Note: the PDK is modified. The flow below ran on ASAP7 with modified .lib files, in which the cells' delays, pin capacitances and power were randomly rescaled. The results are therefore not those of the original ASAP7. The other PDK files (.lef, .gds, wire RC) are unchanged.

$ cat src/rtl/branch_target_buffer.sv
// Direct-mapped branch target buffer with 2-bit saturating counters.
// Lookup is combinational on the fetch PC; training and statistics update on the clock.
module branch_target_buffer #(
    parameter int unsigned ENTRIES = 16,
    parameter int unsigned INDEX_W = 4
) (
    input  logic        clk,
    input  logic        rst_n,
    input  logic [31:0] if_pc,
    output logic        predicted_taken,
    output logic [31:0] pred_next_pc,
    input  logic        ex_update,
    input  logic [31:0] ex_pc,
    input  logic [31:0] ex_target,
    input  logic        ex_taken,
    input  logic        ex_mispredict,
    input  logic        btb_flush,
    input  logic        stat_clr,
    output logic [31:0] stat_ctrl_count,
    output logic [31:0] stat_mispredicts
);

    localparam int unsigned TAG_W = 30 - INDEX_W;

    logic [ENTRIES-1:0] valid_q;
    logic [TAG_W-1:0]   tag_q    [ENTRIES];
    logic [31:0]        target_q [ENTRIES];
    logic [1:0]         ctr_q    [ENTRIES];

    logic [31:0] ctrl_cnt_q;
    logic [31:0] mispred_cnt_q;

    logic [INDEX_W-1:0] rd_idx;
    logic [TAG_W-1:0]   rd_tag;
    logic               rd_hit;

    logic [INDEX_W-1:0] wr_idx;
    logic [TAG_W-1:0]   wr_tag;
    logic               wr_hit;

    // Lookup path: reads only, so an unknown fetch PC cannot reach any state.
    always_comb begin
        rd_idx          = if_pc[INDEX_W+1:2];
        rd_tag          = if_pc[31:INDEX_W+2];
        rd_hit          = valid_q[rd_idx] && (tag_q[rd_idx] == rd_tag);
        predicted_taken = rd_hit && ctr_q[rd_idx][1];
        pred_next_pc    = predicted_taken ? target_q[rd_idx] : (if_pc + 32'd4);
    end

    always_comb begin
        wr_idx = ex_pc[INDEX_W+1:2];
        wr_tag = ex_pc[31:INDEX_W+2];
        wr_hit = valid_q[wr_idx] && (tag_q[wr_idx] == wr_tag);
    end

    always_ff @(posedge clk or negedge rst_n) begin
        if (!rst_n) begin
            valid_q <= '0;
            for (int i = 0; i < ENTRIES; i++) begin
                tag_q[i]    <= '0;
                target_q[i] <= '0;
                ctr_q[i]    <= 2'b01;
            end
        end else if (btb_flush) begin
            // Flush drops any same-cycle training; only valid bits are cleared.
            valid_q <= '0;
        end else if (ex_update) begin
            if (wr_hit) begin
                if (ex_taken) begin
                    target_q[wr_idx] <= ex_target;
                    if (ctr_q[wr_idx] != 2'b11) begin
                        ctr_q[wr_idx] <= ctr_q[wr_idx] + 2'd1;
                    end
                end else if (ctr_q[wr_idx] != 2'b00) begin
                    ctr_q[wr_idx] <= ctr_q[wr_idx] - 2'd1;
                end
            end else if (ex_taken) begin
                valid_q[wr_idx]  <= 1'b1;
                tag_q[wr_idx]    <= wr_tag;
                target_q[wr_idx] <= ex_target;
                ctr_q[wr_idx]    <= 2'b10;
            end
        end
    end

    always_ff @(posedge clk or negedge rst_n) begin
        if (!rst_n) begin
            ctrl_cnt_q    <= '0;
            mispred_cnt_q <= '0;
        end else if (stat_clr) begin
            ctrl_cnt_q    <= '0;
            mispred_cnt_q <= '0;
        end else if (ex_update) begin
            if (ctrl_cnt_q != '1) begin
                ctrl_cnt_q <= ctrl_cnt_q + 32'd1;
            end
            if (ex_mispredict && (mispred_cnt_q != '1)) begin
                mispred_cnt_q <= mispred_cnt_q + 32'd1;
            end
        end
    end

    assign stat_ctrl_count  = ctrl_cnt_q;
    assign stat_mispredicts = mispred_cnt_q;

endmodule

$ cat config.mk
export PLATFORM = asap7
export DESIGN_NAME = branch_target_buffer
export DESIGN_NICKNAME = d
export VERILOG_FILES = /design/src/rtl/branch_target_buffer.sv
export SDC_FILE = /design/constraint.sdc
export NUM_CORES = 2
export LEC_CHECK = 0
export ABC_CLOCK_PERIOD_IN_PS = 2060
export BUFFER_PORTS_ARGS = -buffer_cell BUFx2_ASAP7_75t_R
export CAP_MARGIN = 10
export CORE_ASPECT_RATIO = 0.7
export CORE_MARGIN = 1
export CORE_UTILIZATION = 30
export CORNER = WC
export CTS_BUF_LIST = BUFx4_ASAP7_75t_R BUFx8_ASAP7_75t_R BUFx16f_ASAP7_75t_R
export DETAILED_ROUTE_END_ITERATION = 8
export PLACE_DENSITY_LB_ADDON = 0.05
export SETUP_SLACK_MARGIN = 2.0
export SLEW_MARGIN = 0
export SYNTH_ARGS = -nofsm -noshare
export SYNTH_HDL_FRONTEND = slang
export SYNTH_SLANG_ARGS = --single-unit
export WC_NLDM_LIB_FILES = /design/modified/asap7sc7p5t_AO_RVT_SS_nldm_211120.lib /design/modified/asap7sc7p5t_INVBUF_RVT_SS_nldm_220122.lib /design/modified/asap7sc7p5t_OA_RVT_SS_nldm_211120.lib /design/modified/asap7sc7p5t_SIMPLE_RVT_SS_nldm_211120.lib /design/modified/asap7sc7p5t_SEQ_RVT_SS_nldm_220123.lib
$ cat constraint.sdc
# times in ps, capacitances in fF
create_clock -name clk -period 2060 [get_ports clk]
set_input_delay 412 -clock clk [delete_from_list [all_inputs] [get_ports clk]]
set_output_delay 412 -clock clk [all_outputs]
set_load 2 [all_outputs]
$ cat asap7_excerpts/config.mk
# Some lines of asap7/config.mk
# A value set with ?= is a default, which the design's own settings replace.
export DONT_USE_CELLS          = *x1p*_ASAP7* *xp*_ASAP7*
export DONT_USE_CELLS          += SDF* ICG*
export IO_PLACER_H             ?= M4
export IO_PLACER_V             ?= M5
export PLACE_DENSITY ?= 0.60
export MIN_ROUTING_LAYER       ?= M2
export MIN_CLK_ROUTING_LAYER   ?= M4
export MAX_ROUTING_LAYER       ?= M7
$ cat asap7_excerpts/tech.lef
# Some lines of asap7/lef/asap7_tech_1x_201209.lef
LAYER M1
  TYPE ROUTING ;
  DIRECTION VERTICAL ;
  PITCH 0.036 ;
  WIDTH 0.018 ;
END M1
LAYER M2
  TYPE ROUTING ;
  DIRECTION HORIZONTAL ;
  WIDTH 0.018 ;
  PITCH 0.045 0.036 ;
END M2
LAYER M3
  TYPE ROUTING ;
  DIRECTION VERTICAL ;
  PITCH 0.036 ;
  WIDTH 0.018 ;
END M3
LAYER M4
  TYPE ROUTING ;
  DIRECTION HORIZONTAL ;
  PITCH 0.048 ;
  WIDTH 0.024 ;
END M4
LAYER M5
  TYPE ROUTING ;
  DIRECTION VERTICAL ;
  PITCH 0.048 ;
  WIDTH 0.024 ;
END M5
LAYER M6
  TYPE ROUTING ;
  DIRECTION HORIZONTAL ;
  PITCH 0.064 ;
  WIDTH 0.032 ;
END M6
LAYER M7
  TYPE ROUTING ;
  DIRECTION VERTICAL ;
  PITCH 0.064 ;
  WIDTH 0.032 ;
  TYPE ROUTING ;
  DIRECTION VERTICAL ;
END M7
# Some lines of asap7/lef/asap7sc7p5t_28_R_1x_220121a.lef
SITE asap7sc7p5t
  CLASS CORE ;
  SIZE 0.054 BY 0.270 ;
END asap7sc7p5t
$ cat asap7_excerpts/setRC.tcl
# Some lines of asap7/setRC.tcl
# Resistance in kohm and capacitance in fF, per um of wire. Final timing uses extracted values instead.
set_layer_rc -layer M2 -resistance 4.62311E-02 -capacitance 1.84542E-01
set_layer_rc -layer M3 -resistance 3.63251E-02 -capacitance 1.53955E-01
set_layer_rc -layer M4 -resistance 2.03083E-02 -capacitance 1.89434E-01
set_layer_rc -layer M5 -resistance 1.93005E-02 -capacitance 1.71593E-01
set_layer_rc -layer M6 -resistance 1.18619E-02 -capacitance 1.76146E-01
set_layer_rc -layer M7 -resistance 1.25311E-02 -capacitance 1.47030E-01
set_wire_rc -signal -resistance 3.23151E-02 -capacitance 1.73323E-01
set_wire_rc -clock -resistance 5.13971E-02 -capacitance 1.44549E-01
$ cat asap7_excerpts/modified/cells.lib
/* modified .lib (not the original values) */
/* Excerpt of the modified library that the flow read. Cells: for some kinds of gate, the type with
   the most instances after synthesis. Some cells of the worst setup path after layout are included.
   Delay tables are given for some arcs of that path, cut to the rows and columns near its slews and
   loads. Of an arc's conditions, only those that set its delay on the path are kept. Further tables
   are examples, with their first few index points only. Units and nominal conditions, the same in
   each file, are given once. Other cells, attributes and tables are omitted. */
/* /design/modified/asap7sc7p5t_AO_RVT_SS_nldm_211120.lib (modified) */
library (asap7sc7p5t_AO_RVT_SS_nldm_211120) {
  delay_model : table_lookup;
  capacitive_load_unit (1,ff);
  leakage_power_unit : "1pW";
  time_unit : "1ps";
  voltage_unit : "1V";
  nom_voltage : 0.63;
  lu_table_template (delay_template_7x7_x1) {
    variable_1 : input_net_transition;
    variable_2 : total_output_net_capacitance;
  }
  power_lut_template (power_template_7x7_x1) {
    variable_1 : input_transition_time;
    variable_2 : total_output_net_capacitance;
  }
  cell (AO21x1_ASAP7_75t_R) {
    area : 0.08748;
    leakage_power () {
      value : 1196.68;
    }
    pin (Y) {
      direction : output;
      function : "(A1 * A2) + (B)";
      max_capacitance : 46.08;
      internal_power () {
        related_pin : "B";
        when : "(!A1 * !A2)";
        rise_power (power_template_7x7_x1) {
          index_1 ("5, 10, 20");
          index_2 ("0.72, 1.44");
          values ( \
            "0.0594485, 0.0613987", \
            "0.0577265, 0.0597522", \
            "0.0545604, 0.0563527" \
          );
        }
      }
    }
    pin (A1) {
      direction : input;
      capacitance : 0.576247;
      rise_capacitance : 0.576247;
      fall_capacitance : 0.567907;
    }
    pin (A2) {
      direction : input;
      capacitance : 0.591642;
      rise_capacitance : 0.591376;
      fall_capacitance : 0.591642;
    }
    pin (B) {
      direction : input;
      capacitance : 0.592638;
      rise_capacitance : 0.588382;
      fall_capacitance : 0.592638;
    }
  }
  cell (AO21x2_ASAP7_75t_R) {
    area : 0.10206;
    pin (Y) {
      direction : output;
      function : "(A1 * A2) + (B)";
      max_capacitance : 92.16;
      timing () {
        related_pin : "B";
        timing_sense : positive_unate;
        timing_type : combinational;
        when : "(!A1 * A2)";
        cell_fall (delay_template_7x7_x1) {
          index_1 ("20, 40, 80");
          index_2 ("1.44, 2.88");
          values ( \
            "32.8316, 36.9905", \
            "36.692, 40.8342", \
            "43.0084, 47.318" \
          );
        }
      }
    }
    pin (A1) {
      direction : input;
      capacitance : 0.576747;
      rise_capacitance : 0.576747;
      fall_capacitance : 0.568987;
    }
    pin (A2) {
      direction : input;
      capacitance : 0.593248;
      rise_capacitance : 0.593248;
      fall_capacitance : 0.593132;
    }
    pin (B) {
      direction : input;
      capacitance : 0.593923;
      rise_capacitance : 0.589718;
      fall_capacitance : 0.593923;
    }
  }
}
/* /design/modified/asap7sc7p5t_INVBUF_RVT_SS_nldm_220122.lib (modified) */
library (asap7sc7p5t_INVBUF_RVT_SS_nldm_211120) {
  lu_table_template (delay_template_7x7_x1) {
    variable_1 : input_net_transition;
    variable_2 : total_output_net_capacitance;
  }
  cell (BUFx2_ASAP7_75t_R) {
    area : 0.0729;
    leakage_power () {
      value : 773.219;
    }
    pin (Y) {
      direction : output;
      function : "A";
      max_capacitance : 92.16;
    }
    pin (A) {
      direction : input;
      capacitance : 0.54702;
      rise_capacitance : 0.54702;
      fall_capacitance : 0.546885;
    }
  }
  cell (BUFx8_ASAP7_75t_R) {
    area : 0.17496;
    pin (Y) {
      direction : output;
      function : "A";
      max_capacitance : 368.64;
      timing () {
        related_pin : "A";
        timing_sense : positive_unate;
        timing_type : combinational;
        cell_fall (delay_template_7x7_x1) {
          index_1 ("5, 10, 20");
          index_2 ("23.04, 46.08, 92.16");
          values ( \
            "48.7412, 63.2393, 90.3484", \
            "50.3373, 64.8396, 91.9346", \
            "53.688, 68.1834, 95.3066" \
          );
        }
      }
    }
    pin (A) {
      direction : input;
      capacitance : 0.859465;
      rise_capacitance : 0.859465;
      fall_capacitance : 0.858844;
    }
  }
  cell (INVx1_ASAP7_75t_R) {
    area : 0.04374;
    leakage_power () {
      value : 381.865;
    }
    pin (Y) {
      direction : output;
      function : "!A";
      max_capacitance : 46.08;
    }
    pin (A) {
      direction : input;
      capacitance : 0.700307;
      rise_capacitance : 0.700307;
      fall_capacitance : 0.699516;
    }
  }
  cell (INVx3_ASAP7_75t_R) {
    area : 0.0729;
    pin (Y) {
      direction : output;
      function : "!A";
      max_capacitance : 92.16;
      timing () {
        related_pin : "A";
        timing_sense : negative_unate;
        timing_type : combinational;
        cell_rise (delay_template_7x7_x1) {
          index_1 ("40, 80, 160, 320");
          index_2 ("23.04, 46.08, 92.16");
          values ( \
            "69.2417, 119.934, 220.769", \
            "84.827, 134.667, 236.138", \
            "114.19, 165.261, 266.873", \
            "155.228, 225.146, 330.087" \
          );
        }
      }
    }
    pin (A) {
      direction : input;
      capacitance : 1.98703;
      rise_capacitance : 1.98703;
      fall_capacitance : 1.98416;
    }
  }
}
/* /design/modified/asap7sc7p5t_OA_RVT_SS_nldm_211120.lib (modified) */
library (asap7sc7p5t_OA_RVT_SS_nldm_211120) {
  lu_table_template (delay_template_7x7_x1) {
    variable_1 : input_net_transition;
    variable_2 : total_output_net_capacitance;
  }
  power_lut_template (power_template_7x7_x1) {
    variable_1 : input_transition_time;
    variable_2 : total_output_net_capacitance;
  }
  cell (OA211x2_ASAP7_75t_R) {
    area : 0.11664;
    leakage_power () {
      value : 1257.04;
    }
    pin (Y) {
      direction : output;
      function : "(A1 * B * C) + (A2 * B * C)";
      max_capacitance : 92.16;
      timing () {
        related_pin : "B";
        timing_sense : positive_unate;
        timing_type : combinational;
        when : "(A1 * !A2 * C)";
        cell_rise (delay_template_7x7_x1) {
          index_1 ("80, 160, 320");
          index_2 ("1.44, 2.88, 5.76");
          values ( \
            "37.0104, 41.2899, 48.4566", \
            "45.1822, 49.6278, 56.9223", \
            "55.3039, 60.1843, 67.7827" \
          );
        }
      }
      internal_power () {
        related_pin : "C";
        when : "(!A1 * A2 * B)";
        rise_power (power_template_7x7_x1) {
          index_1 ("5, 10, 20");
          index_2 ("1.44, 2.88, 5.76");
          values ( \
            "0.122573, 0.125786, 0.130353", \
            "0.121997, 0.125219, 0.129828", \
            "0.120982, 0.12446, 0.129004" \
          );
        }
      }
    }
    pin (A1) {
      direction : input;
      capacitance : 0.647101;
      rise_capacitance : 0.643577;
      fall_capacitance : 0.647101;
    }
    pin (A2) {
      direction : input;
      capacitance : 0.688406;
      rise_capacitance : 0.688406;
      fall_capacitance : 0.687763;
    }
    pin (B) {
      direction : input;
      capacitance : 0.521867;
      rise_capacitance : 0.521867;
      fall_capacitance : 0.514707;
    }
    pin (C) {
      direction : input;
      capacitance : 0.536473;
      rise_capacitance : 0.536473;
      fall_capacitance : 0.526625;
    }
  }
}
/* /design/modified/asap7sc7p5t_SIMPLE_RVT_SS_nldm_211120.lib (modified) */
library (asap7sc7p5t_SIMPLE_RVT_SS_nldm_211120) {
  lu_table_template (delay_template_7x7_x1) {
    variable_1 : input_net_transition;
    variable_2 : total_output_net_capacitance;
  }
  cell (AND3x1_ASAP7_75t_R) {
    area : 0.08748;
    leakage_power () {
      value : 1010.23;
    }
    pin (Y) {
      direction : output;
      function : "(A * B * C)";
      max_capacitance : 46.08;
    }
    pin (A) {
      direction : input;
      capacitance : 0.746188;
      rise_capacitance : 0.743983;
      fall_capacitance : 0.746188;
    }
    pin (B) {
      direction : input;
      capacitance : 0.695141;
      rise_capacitance : 0.695141;
      fall_capacitance : 0.682698;
    }
    pin (C) {
      direction : input;
      capacitance : 0.694066;
      rise_capacitance : 0.694066;
      fall_capacitance : 0.679219;
    }
  }
  cell (AND4x1_ASAP7_75t_R) {
    area : 0.10206;
    pin (Y) {
      direction : output;
      function : "(A * B * C * D)";
      max_capacitance : 46.08;
      timing () {
        related_pin : "C";
        timing_sense : positive_unate;
        timing_type : combinational;
        cell_rise (delay_template_7x7_x1) {
          index_1 ("5, 10, 20");
          index_2 ("0.72, 1.44");
          values ( \
            "46.9618, 54.116", \
            "48.2604, 55.4494", \
            "50.538, 57.7123" \
          );
        }
      }
    }
    pin (A) {
      direction : input;
      capacitance : 0.752163;
      rise_capacitance : 0.751268;
      fall_capacitance : 0.752163;
    }
    pin (B) {
      direction : input;
      capacitance : 0.69488;
      rise_capacitance : 0.69488;
      fall_capacitance : 0.6829;
    }
    pin (C) {
      direction : input;
      capacitance : 0.68994;
      rise_capacitance : 0.68994;
      fall_capacitance : 0.675876;
    }
    pin (D) {
      direction : input;
      capacitance : 0.716014;
      rise_capacitance : 0.716014;
      fall_capacitance : 0.700131;
    }
  }
  cell (FAx1_ASAP7_75t_R) {
    area : 0.20412;
    leakage_power () {
      value : 1868.15;
    }
    pin (CON) {
      direction : output;
      function : "(!A * !B) + (!A * !CI) + (!B * !CI)";
      max_capacitance : 46.08;
      timing () {
        related_pin : "A";
        timing_sense : negative_unate;
        timing_type : combinational;
        cell_rise (delay_template_7x7_x1) {
          index_1 ("5, 10, 20");
          index_2 ("0.72, 1.44");
          values ( \
            "28.1534, 37.1599", \
            "29.7979, 38.832", \
            "32.7028, 41.769" \
          );
        }
      }
    }
    pin (SN) {
      direction : output;
      function : "(A * B * !CI) + (A * !B * CI) + (!A * B * CI) + (!A * !B * !CI)";
      max_capacitance : 46.08;
    }
    pin (A) {
      direction : input;
      capacitance : 2.42124;
      rise_capacitance : 2.42124;
      fall_capacitance : 2.41649;
    }
    pin (B) {
      direction : input;
      capacitance : 2.64927;
      rise_capacitance : 2.6478;
      fall_capacitance : 2.64927;
    }
    pin (CI) {
      direction : input;
      capacitance : 2.01038;
      rise_capacitance : 2.00376;
      fall_capacitance : 2.01038;
    }
  }
  cell (NAND2x1_ASAP7_75t_R) {
    area : 0.08748;
    leakage_power () {
      value : 520.149;
    }
    pin (Y) {
      direction : output;
      function : "(!A) + (!B)";
      max_capacitance : 46.08;
      timing () {
        related_pin : "A";
        timing_sense : negative_unate;
        timing_type : combinational;
        cell_rise (delay_template_7x7_x1) {
          index_1 ("5, 10");
          index_2 ("0.72, 1.44, 2.88");
          values ( \
            "10.1145, 13.3216, 19.6008", \
            "11.2254, 14.4601, 20.7654" \
          );
        }
      }
    }
    pin (A) {
      direction : input;
      capacitance : 0.961895;
      rise_capacitance : 0.961895;
      fall_capacitance : 0.928117;
    }
    pin (B) {
      direction : input;
      capacitance : 0.961422;
      rise_capacitance : 0.961326;
      fall_capacitance : 0.961422;
    }
  }
  cell (NOR2x1_ASAP7_75t_R) {
    area : 0.08748;
    leakage_power () {
      value : 649.214;
    }
    pin (Y) {
      direction : output;
      function : "(!A * !B)";
      max_capacitance : 46.08;
      timing () {
        related_pin : "A";
        timing_sense : negative_unate;
        timing_type : combinational;
        cell_fall (delay_template_7x7_x1) {
          index_1 ("40, 80, 160");
          index_2 ("0.72, 1.44");
          values ( \
            "24.3685, 29.1952", \
            "33.5598, 40.0471", \
            "46.678, 55.629" \
          );
        }
      }
    }
    pin (A) {
      direction : input;
      capacitance : 1.11884;
      rise_capacitance : 1.08658;
      fall_capacitance : 1.11884;
    }
    pin (B) {
      direction : input;
      capacitance : 1.13723;
      rise_capacitance : 1.13723;
      fall_capacitance : 1.13518;
    }
  }
  cell (OR3x1_ASAP7_75t_R) {
    area : 0.08748;
    leakage_power () {
      value : 829.201;
    }
    pin (Y) {
      direction : output;
      function : "(A) + (B) + (C)";
      max_capacitance : 46.08;
      timing () {
        related_pin : "C";
        timing_sense : positive_unate;
        timing_type : combinational;
        cell_rise (delay_template_7x7_x1) {
          index_1 ("10, 20, 40, 80, 160, 320");
          index_2 ("0.72, 1.44, 2.88");
          values ( \
            "15.404, 18.8221, 25.3707", \
            "17.8306, 21.2442, 27.7932", \
            "22.075, 25.509, 32.0786", \
            "27.8921, 31.3573, 37.9371", \
            "35.8757, 39.4925, 46.1015", \
            "46.288, 50.2401, 56.9929" \
          );
        }
      }
    }
    pin (A) {
      direction : input;
      capacitance : 0.516228;
      rise_capacitance : 0.516228;
      fall_capacitance : 0.515533;
    }
    pin (B) {
      direction : input;
      capacitance : 0.480249;
      rise_capacitance : 0.47405;
      fall_capacitance : 0.480249;
    }
    pin (C) {
      direction : input;
      capacitance : 0.480739;
      rise_capacitance : 0.472341;
      fall_capacitance : 0.480739;
    }
  }
  cell (TIEHIx1_ASAP7_75t_R) {
    area : 0.04374;
    leakage_power () {
      value : 0.54169;
    }
    pin (H) {
      direction : output;
      function : "1";
    }
  }
  cell (XNOR2x2_ASAP7_75t_R) {
    area : 0.16038;
    leakage_power () {
      value : 1147.99;
    }
    pin (Y) {
      direction : output;
      function : "(A * B) + (!A * !B)";
      max_capacitance : 92.16;
      timing () {
        related_pin : "A";
        timing_sense : positive_unate;
        timing_type : combinational;
        when : "B";
        cell_rise (delay_template_7x7_x1) {
          index_1 ("5, 10, 20");
          index_2 ("1.44, 2.88, 5.76");
          values ( \
            "18.691, 22.1405, 28.1005", \
            "19.4667, 22.9174, 28.878", \
            "20.9955, 24.4399, 30.4023" \
          );
        }
      }
    }
    pin (A) {
      direction : input;
      capacitance : 1.18187;
      rise_capacitance : 1.1808;
      fall_capacitance : 1.18187;
    }
    pin (B) {
      direction : input;
      capacitance : 1.12502;
      rise_capacitance : 1.12502;
      fall_capacitance : 1.01348;
    }
  }
}
/* /design/modified/asap7sc7p5t_SEQ_RVT_SS_nldm_220123.lib (modified) */
library (asap7sc7p5t_SEQ_RVT_SS_nldm_220123) {
  lu_table_template (delay_template_7x7) {
    variable_1 : input_net_transition;
    variable_2 : total_output_net_capacitance;
  }
  power_lut_template (passive_power_template_7x1) {
    variable_1 : input_transition_time;
  }
  cell (DFFASRHQNx1_ASAP7_75t_R) {
    area : 0.37908;
    leakage_power () {
      value : 2002.19;
    }
    pin (QN) {
      direction : output;
      function : "IQN";
      max_capacitance : 46.08;
      timing () {
        related_pin : "CLK";
        timing_sense : non_unate;
        timing_type : rising_edge;
        cell_rise (delay_template_7x7) {
          index_1 ("5, 10");
          index_2 ("0.72, 1.44, 2.88");
          values ( \
            "52.7878, 58.4793, 67.9171", \
            "54.0772, 59.779, 69.214" \
          );
        }
      }
    }
    pin (CLK) {
      direction : input;
      capacitance : 0.442662;
      rise_capacitance : 0.442662;
      fall_capacitance : 0.442064;
      internal_power () {
        when : "(!D * !RESETN * !SETN * !QN)";
        rise_power (passive_power_template_7x1) {
          index_1 ("5, 10");
          values ( \
            "0.23774, 0.23598" \
          );
        }
      }
    }
    pin (D) {
      direction : input;
      capacitance : 0.538367;
      rise_capacitance : 0.538367;
      fall_capacitance : 0.532127;
    }
    pin (RESETN) {
      direction : input;
      capacitance : 0.718106;
      rise_capacitance : 0.718106;
      fall_capacitance : 0.715087;
    }
    pin (SETN) {
      direction : input;
      capacitance : 1.04694;
      rise_capacitance : 1.04694;
      fall_capacitance : 1.04642;
    }
    ff (IQN,IQNN) {
      clear : "!SETN";
      clocked_on : "CLK";
      next_state : "!D";
      preset : "!RESETN";
    }
  }
}
# results with the modified .lib
### Yosys cells after proc, flatten, opt, wreduce, memory -nomap -nowiden

Index checks and enable logic that the tools add are counted.

| cells by class | value |
|---|---|
| $mul | 0 |
| add/sub/neg operators | 5 |
| multiplexer cells | 47 |
| equality and inequality tests | 7 |
| div/mod/pow operators | 0 |
| order comparisons | 6 |
| reductions and logical operators | 20 |
| shift-type cells | 0 |
| bitwise gates (word level) | 8 |

Operator list:

| operator | count |
|---|---|
| bitwise mux 512 bit | 1 |
| two-way mux 32 bit | 15 |
| bitwise mux 416 bit | 1 |
| binary-select mux 26 bit (select 4 bit) | 2 |
| two-way mux 26 bit | 5 |
| binary-select mux 32 bit (select 4 bit) | 1 |
| demux 32 bit (select 4 bit) | 1 |
| demux 26 bit (select 4 bit) | 1 |
| adder 32 x 1 -> 32 bit, second input constant | 2 |
| bitwise mux 32 bit | 2 |
| two-way mux 16 bit | 4 |
| inequality test 32 bit, second input constant | 2 |
| == test 26 bit | 2 |
| adder 32 x 3 -> 32 bit, second input constant | 1 |
| OR 16 bit | 2 |
| bitwise AND 16 bit | 1 |
| binary-select mux 2 bit (select 4 bit) | 2 |
| NOT 16 bit | 1 |
| nonzero test 2 bit | 8 |
| greater-or-equal comparator 5 bit, second input constant | 2 |
| less-than comparator 4 x 5 -> 1 bit, second input constant | 2 |
| two-way mux 2 bit | 5 |
| NOT 4 -> 5 bit | 2 |
| binary-select mux 1 bit (select 4 bit) | 2 |
| 15 further kinds | 26 |

| word-level totals | value |
|---|---|
| bits of input ports | 103 |
| bits in registers | 1040 |
| memory bits (writable) | 0 |
| memories kept | 0 |
| word-level logic and storage cells | 144 |
| latch bits | 0 |
| output and inout bits | 97 |
| bits in read-only memories | 0 |

### Depth between registers and ports, before layout

| depth | value |
|---|---|
| word-level depth | 9 |
| gate-level depth with buffers | 17 |
| depth with buffers taken out | 10 |

### Least setup slack after synthesis

No wires, ideal clock.

| timing path | value |
|---|---|
| path type | input to output |
| start point | input if_pc[3] |
| end point | output pred_next_pc[31] |
| path slack | 630.0 ps |
| buffers on the path | 1 |
| stages | 11 |
| data required time | 1648.0 ps |
| arrival | 1018.0 ps |
| cell sequence | BUFx6f -> AND5x2 -> AND5x2 -> AND5x2 -> AND5x2 -> AND5x2 -> AND5x2 -> AND3x1 -> XNOR2x2 -> NOR2x1 -> AO21x2 |

| on the way | value |
|---|---|
| word-level cells in the longest chain between the ends | 8 |
| elaborated cells between the ends (all ways) | 17 |
| those cells by class | add/sub (1); eq/ne (1); mux (12); bitwise (1); reduce/logical (2) |

RTL lines:

| what | RTL line | text |
|---|---|---|
| from (decl) | 9 | `input logic [31:0] if_pc,` |
| NOT 4 -> 5 bit (implied by the code) | 45, 46, 47 |  |
| binary-select mux 26 bit (select 4 bit) | 45 | `rd_hit = valid_q[rd_idx] && (tag_q[rd_idx] == rd_tag);` |
| two-way mux 26 bit (implied by the code) (2 in series) | 45 |  |
| == test 26 bit | 45 |  |
| logical AND 1 bit | 45 |  |
| logical AND 1 bit | 46 | `predicted_taken = rd_hit && ctr_q[rd_idx][1];` |
| two-way mux 32 bit (*) | 47 | `pred_next_pc = predicted_taken ? target_q[rd_idx] : (if_pc + 32'd4);` |
| to (decl) | 11 | `output logic [31:0] pred_next_pc,` |

Every way passes the cells marked *; elsewhere a longest branch is shown, timed or not. The select of a mux whose other input is x is not followed.

### Final worst setup path

Same ends and word-level chain as after synthesis.

### The excerpt's cells in the synthesized netlist

Cells by type:

| cell | count | total area (um^2) |
|---|---|---|
| DFFASRHQNx1 | 1040 | 394.243 |
| AO21x1 | 964 | 84.331 |
| NAND2x1 | 713 | 62.373 |
| INVx1 | 648 | 28.344 |
| OA211x2 | 642 | 74.883 |
| BUFx2 | 631 | 46.000 |
| NOR2x1 | 606 | 53.013 |
| AND3x1 | 367 | 32.105 |
| OR3x1 | 338 | 29.568 |
| AND4x1 | 280 | 28.577 |
| XNOR2x2 | 52 | 8.340 |
| FAx1 | 1 | 0.204 |
| AO21x2 | 1 | 0.102 |
| TIEHIx1 | 1 | 0.044 |
| other types (27) | 807 | 96.636 |
| total | 7091 | 938.762 |

### Slew, load and delay along the final worst setup path

Extracted parasitics: loads include the wires, and delays are computed at the effective capacitance, not at the whole load.

| launch | value |
|---|---|
| path type | input to output |
| input arrival | 412.0 ps |

Arcs:

| cell | timing arc | transitions | wire delay to the input (ps) | input transition (ps) | load (fF) | arc delay (ps) | arrival at the output (ps) |
|---|---|---|---|---|---|---|---|
| BUFx8 | A -> Y | fall -> fall | 0.1 | 0.2 | 73.98 | 59.0 | 471.1 |
| INVx3 | A -> Y | fall -> rise | 14.5 | 123.9 | 28.15 | 110.3 | 595.9 |
| BUFx10 | A -> Y | rise -> rise | 4.5 | 164.3 | 54.97 | 78.8 | 679.2 |
| OA211x2 | B -> Y | rise -> rise | 50.4 | 178.1 | 0.58 | 43.6 | 773.2 |
| OR3x1 | C -> Y | rise -> rise | 0.0 | 16.7 | 1.11 | 18.8 | 792.0 |
| AND3x1 | B -> Y | rise -> rise | 0.1 | 15.8 | 6.05 | 79.0 | 871.2 |
| OR3x1 | C -> Y | rise -> rise | 3.8 | 111.0 | 0.91 | 31.9 | 906.9 |
| AND4x1 | C -> Y | rise -> rise | 0.1 | 14.3 | 1.43 | 56.3 | 963.3 |
| AND4x1 | D -> Y | rise -> rise | 0.2 | 36.8 | 2.32 | 68.5 | 1031.9 |
| AND5x2 | E -> Y | rise -> rise | 0.6 | 50.4 | 18.83 | 133.9 | 1166.4 |
| BUFx10 | A -> Y | rise -> rise | 14.6 | 177.9 | 35.00 | 82.6 | 1263.6 |
| NOR2x1 | A -> Y | rise -> fall | 16.3 | 81.4 | 0.75 | 34.0 | 1313.9 |
| AO21x2 | B -> Y | fall -> fall | 0.1 | 31.6 | 0.62 | 32.7 | 1346.7 |
| BUFx2 | A -> Y | fall -> fall | 0.0 | 12.2 | 2.19 | 30.4 | 1377.2 |

| end of the path | value |
|---|---|
| arrival | 1377.5 ps |
| data required time | 1648.0 ps |
| path slack | 270.5 ps |

# results with the modified .lib
==> key figures <==
Timing
  – Post-layout min period: roughly 1800 ps
  – Final hold vios: 0
  – Setup TNS: 0 ps
  – Fin crit share: 86.9%
  – Max Freq: between 500 and 600 MHz
  – Final slew viol count: 15
  – Pin slew with the least headroom to its limit: around 330 ps
  – RSZ-0062 raised after global routing: no
  – Final setup vio count: 0
  – Max-slew headroom: -3.25%
  – Clock Skew: approximately 20 ps

Run status
  – Status: complete, but fails checks
  – Failing checks: slew limit

Clock tree
  – Post_cts resized: 0
  – Setup bufs post-CTS: 0
  – CTS Buf Count: 60
  – Hold Buf Count CTS: 0
  – Worst-Skew Late Latency: approximately 130 ps
  – Clock sinks: about 1000
  – Clk root buf: BUFx16f
  – CTS H-tree depth: 2
  – Clk buf depth: 3
  – Clock transition at path regs: between 20 and 25 ps
  – CTS tree: built

Worst setup path
  – Worst-path cell chain: BUFx8 > INVx3 > BUFx10 > OA211x2 > OR3x1 > AND3x1 > OR3x1 > AND4x1 > AND4x1 > AND5x2 > BUFx10 > NOR2x1 > AO21x2 > BUFx2
  – Worst Reg2Reg Path Length in Cells: 12
  – CP Capture Type: primary output
  – Worst path buffer plus inverter count: 5
  – Critical Path AT: about 1400 ps
  – Max stage delay on crit path: between 100 and 150 ps
  – Crit path to: pred_next_pc[31]
  – FF-to-FF End: tag_q[240]
  – Crit path max fanout: 64
  – CP Launch Point: if_pc[3]
  – Critical Path RT: approximately 1600 ps
  – Setup CP Type: input port to primary output
  – Top delay family on crit path: simple AND/OR/NAND/NOR gates
  – Internal reg-to-reg setup slack: roughly 1100 ps
  – Reg2reg start: tag_q[386]
  – Critical path startpoint category: input port
  – WP depth: 14
  – CP max stage cell: AND5x2

Floorplan
  – Site row count: around 170
  – Starting density of the core: between 30% and 40%
  – Core Region: 3120 um2
  – Chip Width: a little under 70 um
  – # IOs: 200
  – Die height: between 40 and 50 um
  – Die ar.: ~3400 um2

Synthesis
  – Top-area cell type share of the netlist area: 42.0%
  – Synth area leaders: DFFASRHQNx1 (42%), AO21x1 (9.0%), OA211x2 (8.0%), NAND2x1 (6.6%), NOR2x1 (5.6%)
  – Sequential area share after synthesis: between 40% and 50%
  – Post-synth cell types: 41
  – Cell area after synthesis: 939 um2
  – Ys Warns: 1
  – Synth Instances: 7091
  – Syn Area/Cell: 0.132 um2
  – Synth area leader: DFFASRHQNx1
  – Flops & latches, synth: between 1000 and 1500

Cells and area
  – Diode count: 0
  – Post-route insts no fill: around 8500
  – Commonest non-fill, non-tap cells in the layout: DFFASRHQNx1 (1040), TIEHIx1 (1040), AO21x1 (964)
  – Share of cells above drive strength 1: 18.8%
  – Synth-to-layout area growth: 7.47%
  – Final nets: between 7000 and 8000
  – Fillers: roughly 15000

Power
  – Power per cell area: approximately 1300 nW/um2
  – Leakage: 5070 nW
  – Peak VDD IR: roughly 0.88 mV

Hold path
  – Hold path cells: 1
  – HP Class: flop to flop

Routing
  – Antenna viol nets, final: 0
  – Detailed Routing Iterations Pass 1: 4
  – M4 wire len: 3120 um
  – DRT M2 WL: roughly 16000 um
  – DR WL/cell: between 4 and 5 um
  – Vias: ~75000
  – 1st-iter DRT viols: 2045
  – M3 wire len: around 16000 um
  – DRT Wirelength: 34900 um
  – Via/cell ratio: about 9
  – DR DRC count: 0

Global routing
  – Grt total ovfl: 0
  – First-pass GRT wire length: around 47000 um
  – Largest net degree at the start of global routing: 95
  – Vias in the first global route: roughly 60000
  – Gr usage total: between 10% and 20%

Placed design
  – # port buffers: 197
  – GPL Wtd Cong: ~0.59
  – Post-DP HPWL: about 21000 um
  – Placed Instances: approximately 8300

Flow run
  – Max-cap violation count: 0
-- Yosys cell counts, drive strengths merged --
master	count
AND2	74
AND3	367
AND4	280
AND5	25
AO21	965
AO211	3
AO22	3
AO221	7
AO31	18
AO32	9
AOI21	184
AOI211	16
AOI22	8
AOI221	1
BUF	684
DFFASRHQN	1040
FA	1
INV	648
NAND2	715
NAND3	41
NOR2	606
NOR3	28
OA21	90
OA211	642
OA22	2
OA31	16
OA33	8
OAI21	77
OR2	76
OR3	338
OR4	52
OR5	10
TIEHI	1
XNOR2	52
XOR2	4
-- area by class of cell --
cell class	instances	area (um2)	share of cell area [%]
repair buffers	377	33.7	3.34
well taps	521	15.2	1.51
inverters	648	28.6	2.83
clock buffers	87	23.8	2.36
multi-input cells	4718	465	46.1
flip-flops and latches	1040	394	39.1
tie cells	1040	45.5	4.51
clock inverters	24	2.55	0.253
-- worst register-to-register path: stages, from the launching register on --
cell,delay [ps]
DFFASRHQNx1,77
NAND2x1,14
OA211x2,36
OR3x1,35
AND3x1,46
OAI21x1,43
AND4x1,106
NAND3x1,36
OR4x1,91
BUFx2,115
NAND2x1,110
BUFx2,148
AO21x1,65
-- report_power, final --
part / internal [mW] / switching [mW] / leakage (nW) / total, mW
clock: 0.181 / 0.191 / 230 / 0.372
sequential: 0.555 / 0.0652 / 1310 / 0.621
combinational: 0.130 / 0.182 / 3530 / 0.316
total: 0.866 / 0.438 / 5070 / 1.31
-- how the worst min path moves through the flow --
stage	start	endpoint
2_1_floorplan	ctr_q[26]	ctr_q[26]
3_3_place_gp	ctr_q[26]	ctr_q[26]
3_5_place_dp	ctr_q[18]	ctr_q[18]
4_1_cts	ctr_q[26]	ctr_q[26]
5_1_grt	ctr_q[18]	ctr_q[18]
6_report	ctr_q[26]	ctr_q[26]
-- sequential cells by signal, summed over array words and instances (netlist names) --
name and count:
stat_ctrl_count 32, ctr_q 32, stat_mispredicts 32, tag_q 416, target_q 512, valid_q 16
-- kinds of logic (layout without fill, tap and decap cells) --
| logic type | after synthesis | in the layout | synth area share, % |
|---|---|---|---|
| fa+ha+maj | 1 | 1 | 0.0217 |
| simple gates | 2612 | 2612 | 25.6 |
| other cells | 1 | 1040 | 0.00466 |
| buf+inv | 1332 | 1136 | 8.43 |
| xor+xnor | 56 | 56 | 0.957 |
| compound gates | 2049 | 2049 | 22.9 |
| flops | 1040 | 1040 | 42.0 |
-- per-layer routing --
| layer | global-route usage (%) | vias up | share of wire (%) |
|---|---|---|---|
| M2 | 31.8 | 45400 | 45 |
| M6 | 0 | 0 | 0.077 |
| M5 | 1.66 | 10 | 2.1 |
| M3 | 22.2 | 4643 | 44 |
| M4 | 3.25 | 355 | 8.9 |
| M1 | - | 24900 | - |
| M7 | 0 | - | 0 |
-- metrics by stage --
stage	instance area, um2	utilization, %	setup WS (ps)	power, mW	hold slack, ps
after global routing	1010	32.3	270	1.35	61.1
after CTS	1010	32.3	310	1.31	58.8
after floorplan	984	-	630	0.881	55.7
final	1010	32.3	271	1.31	58.2
after global placement	982	31.5	303	0.941	57.6
after detailed placement	982	31.5	312	0.942	58.8
(Power assumes the default switching activity.)
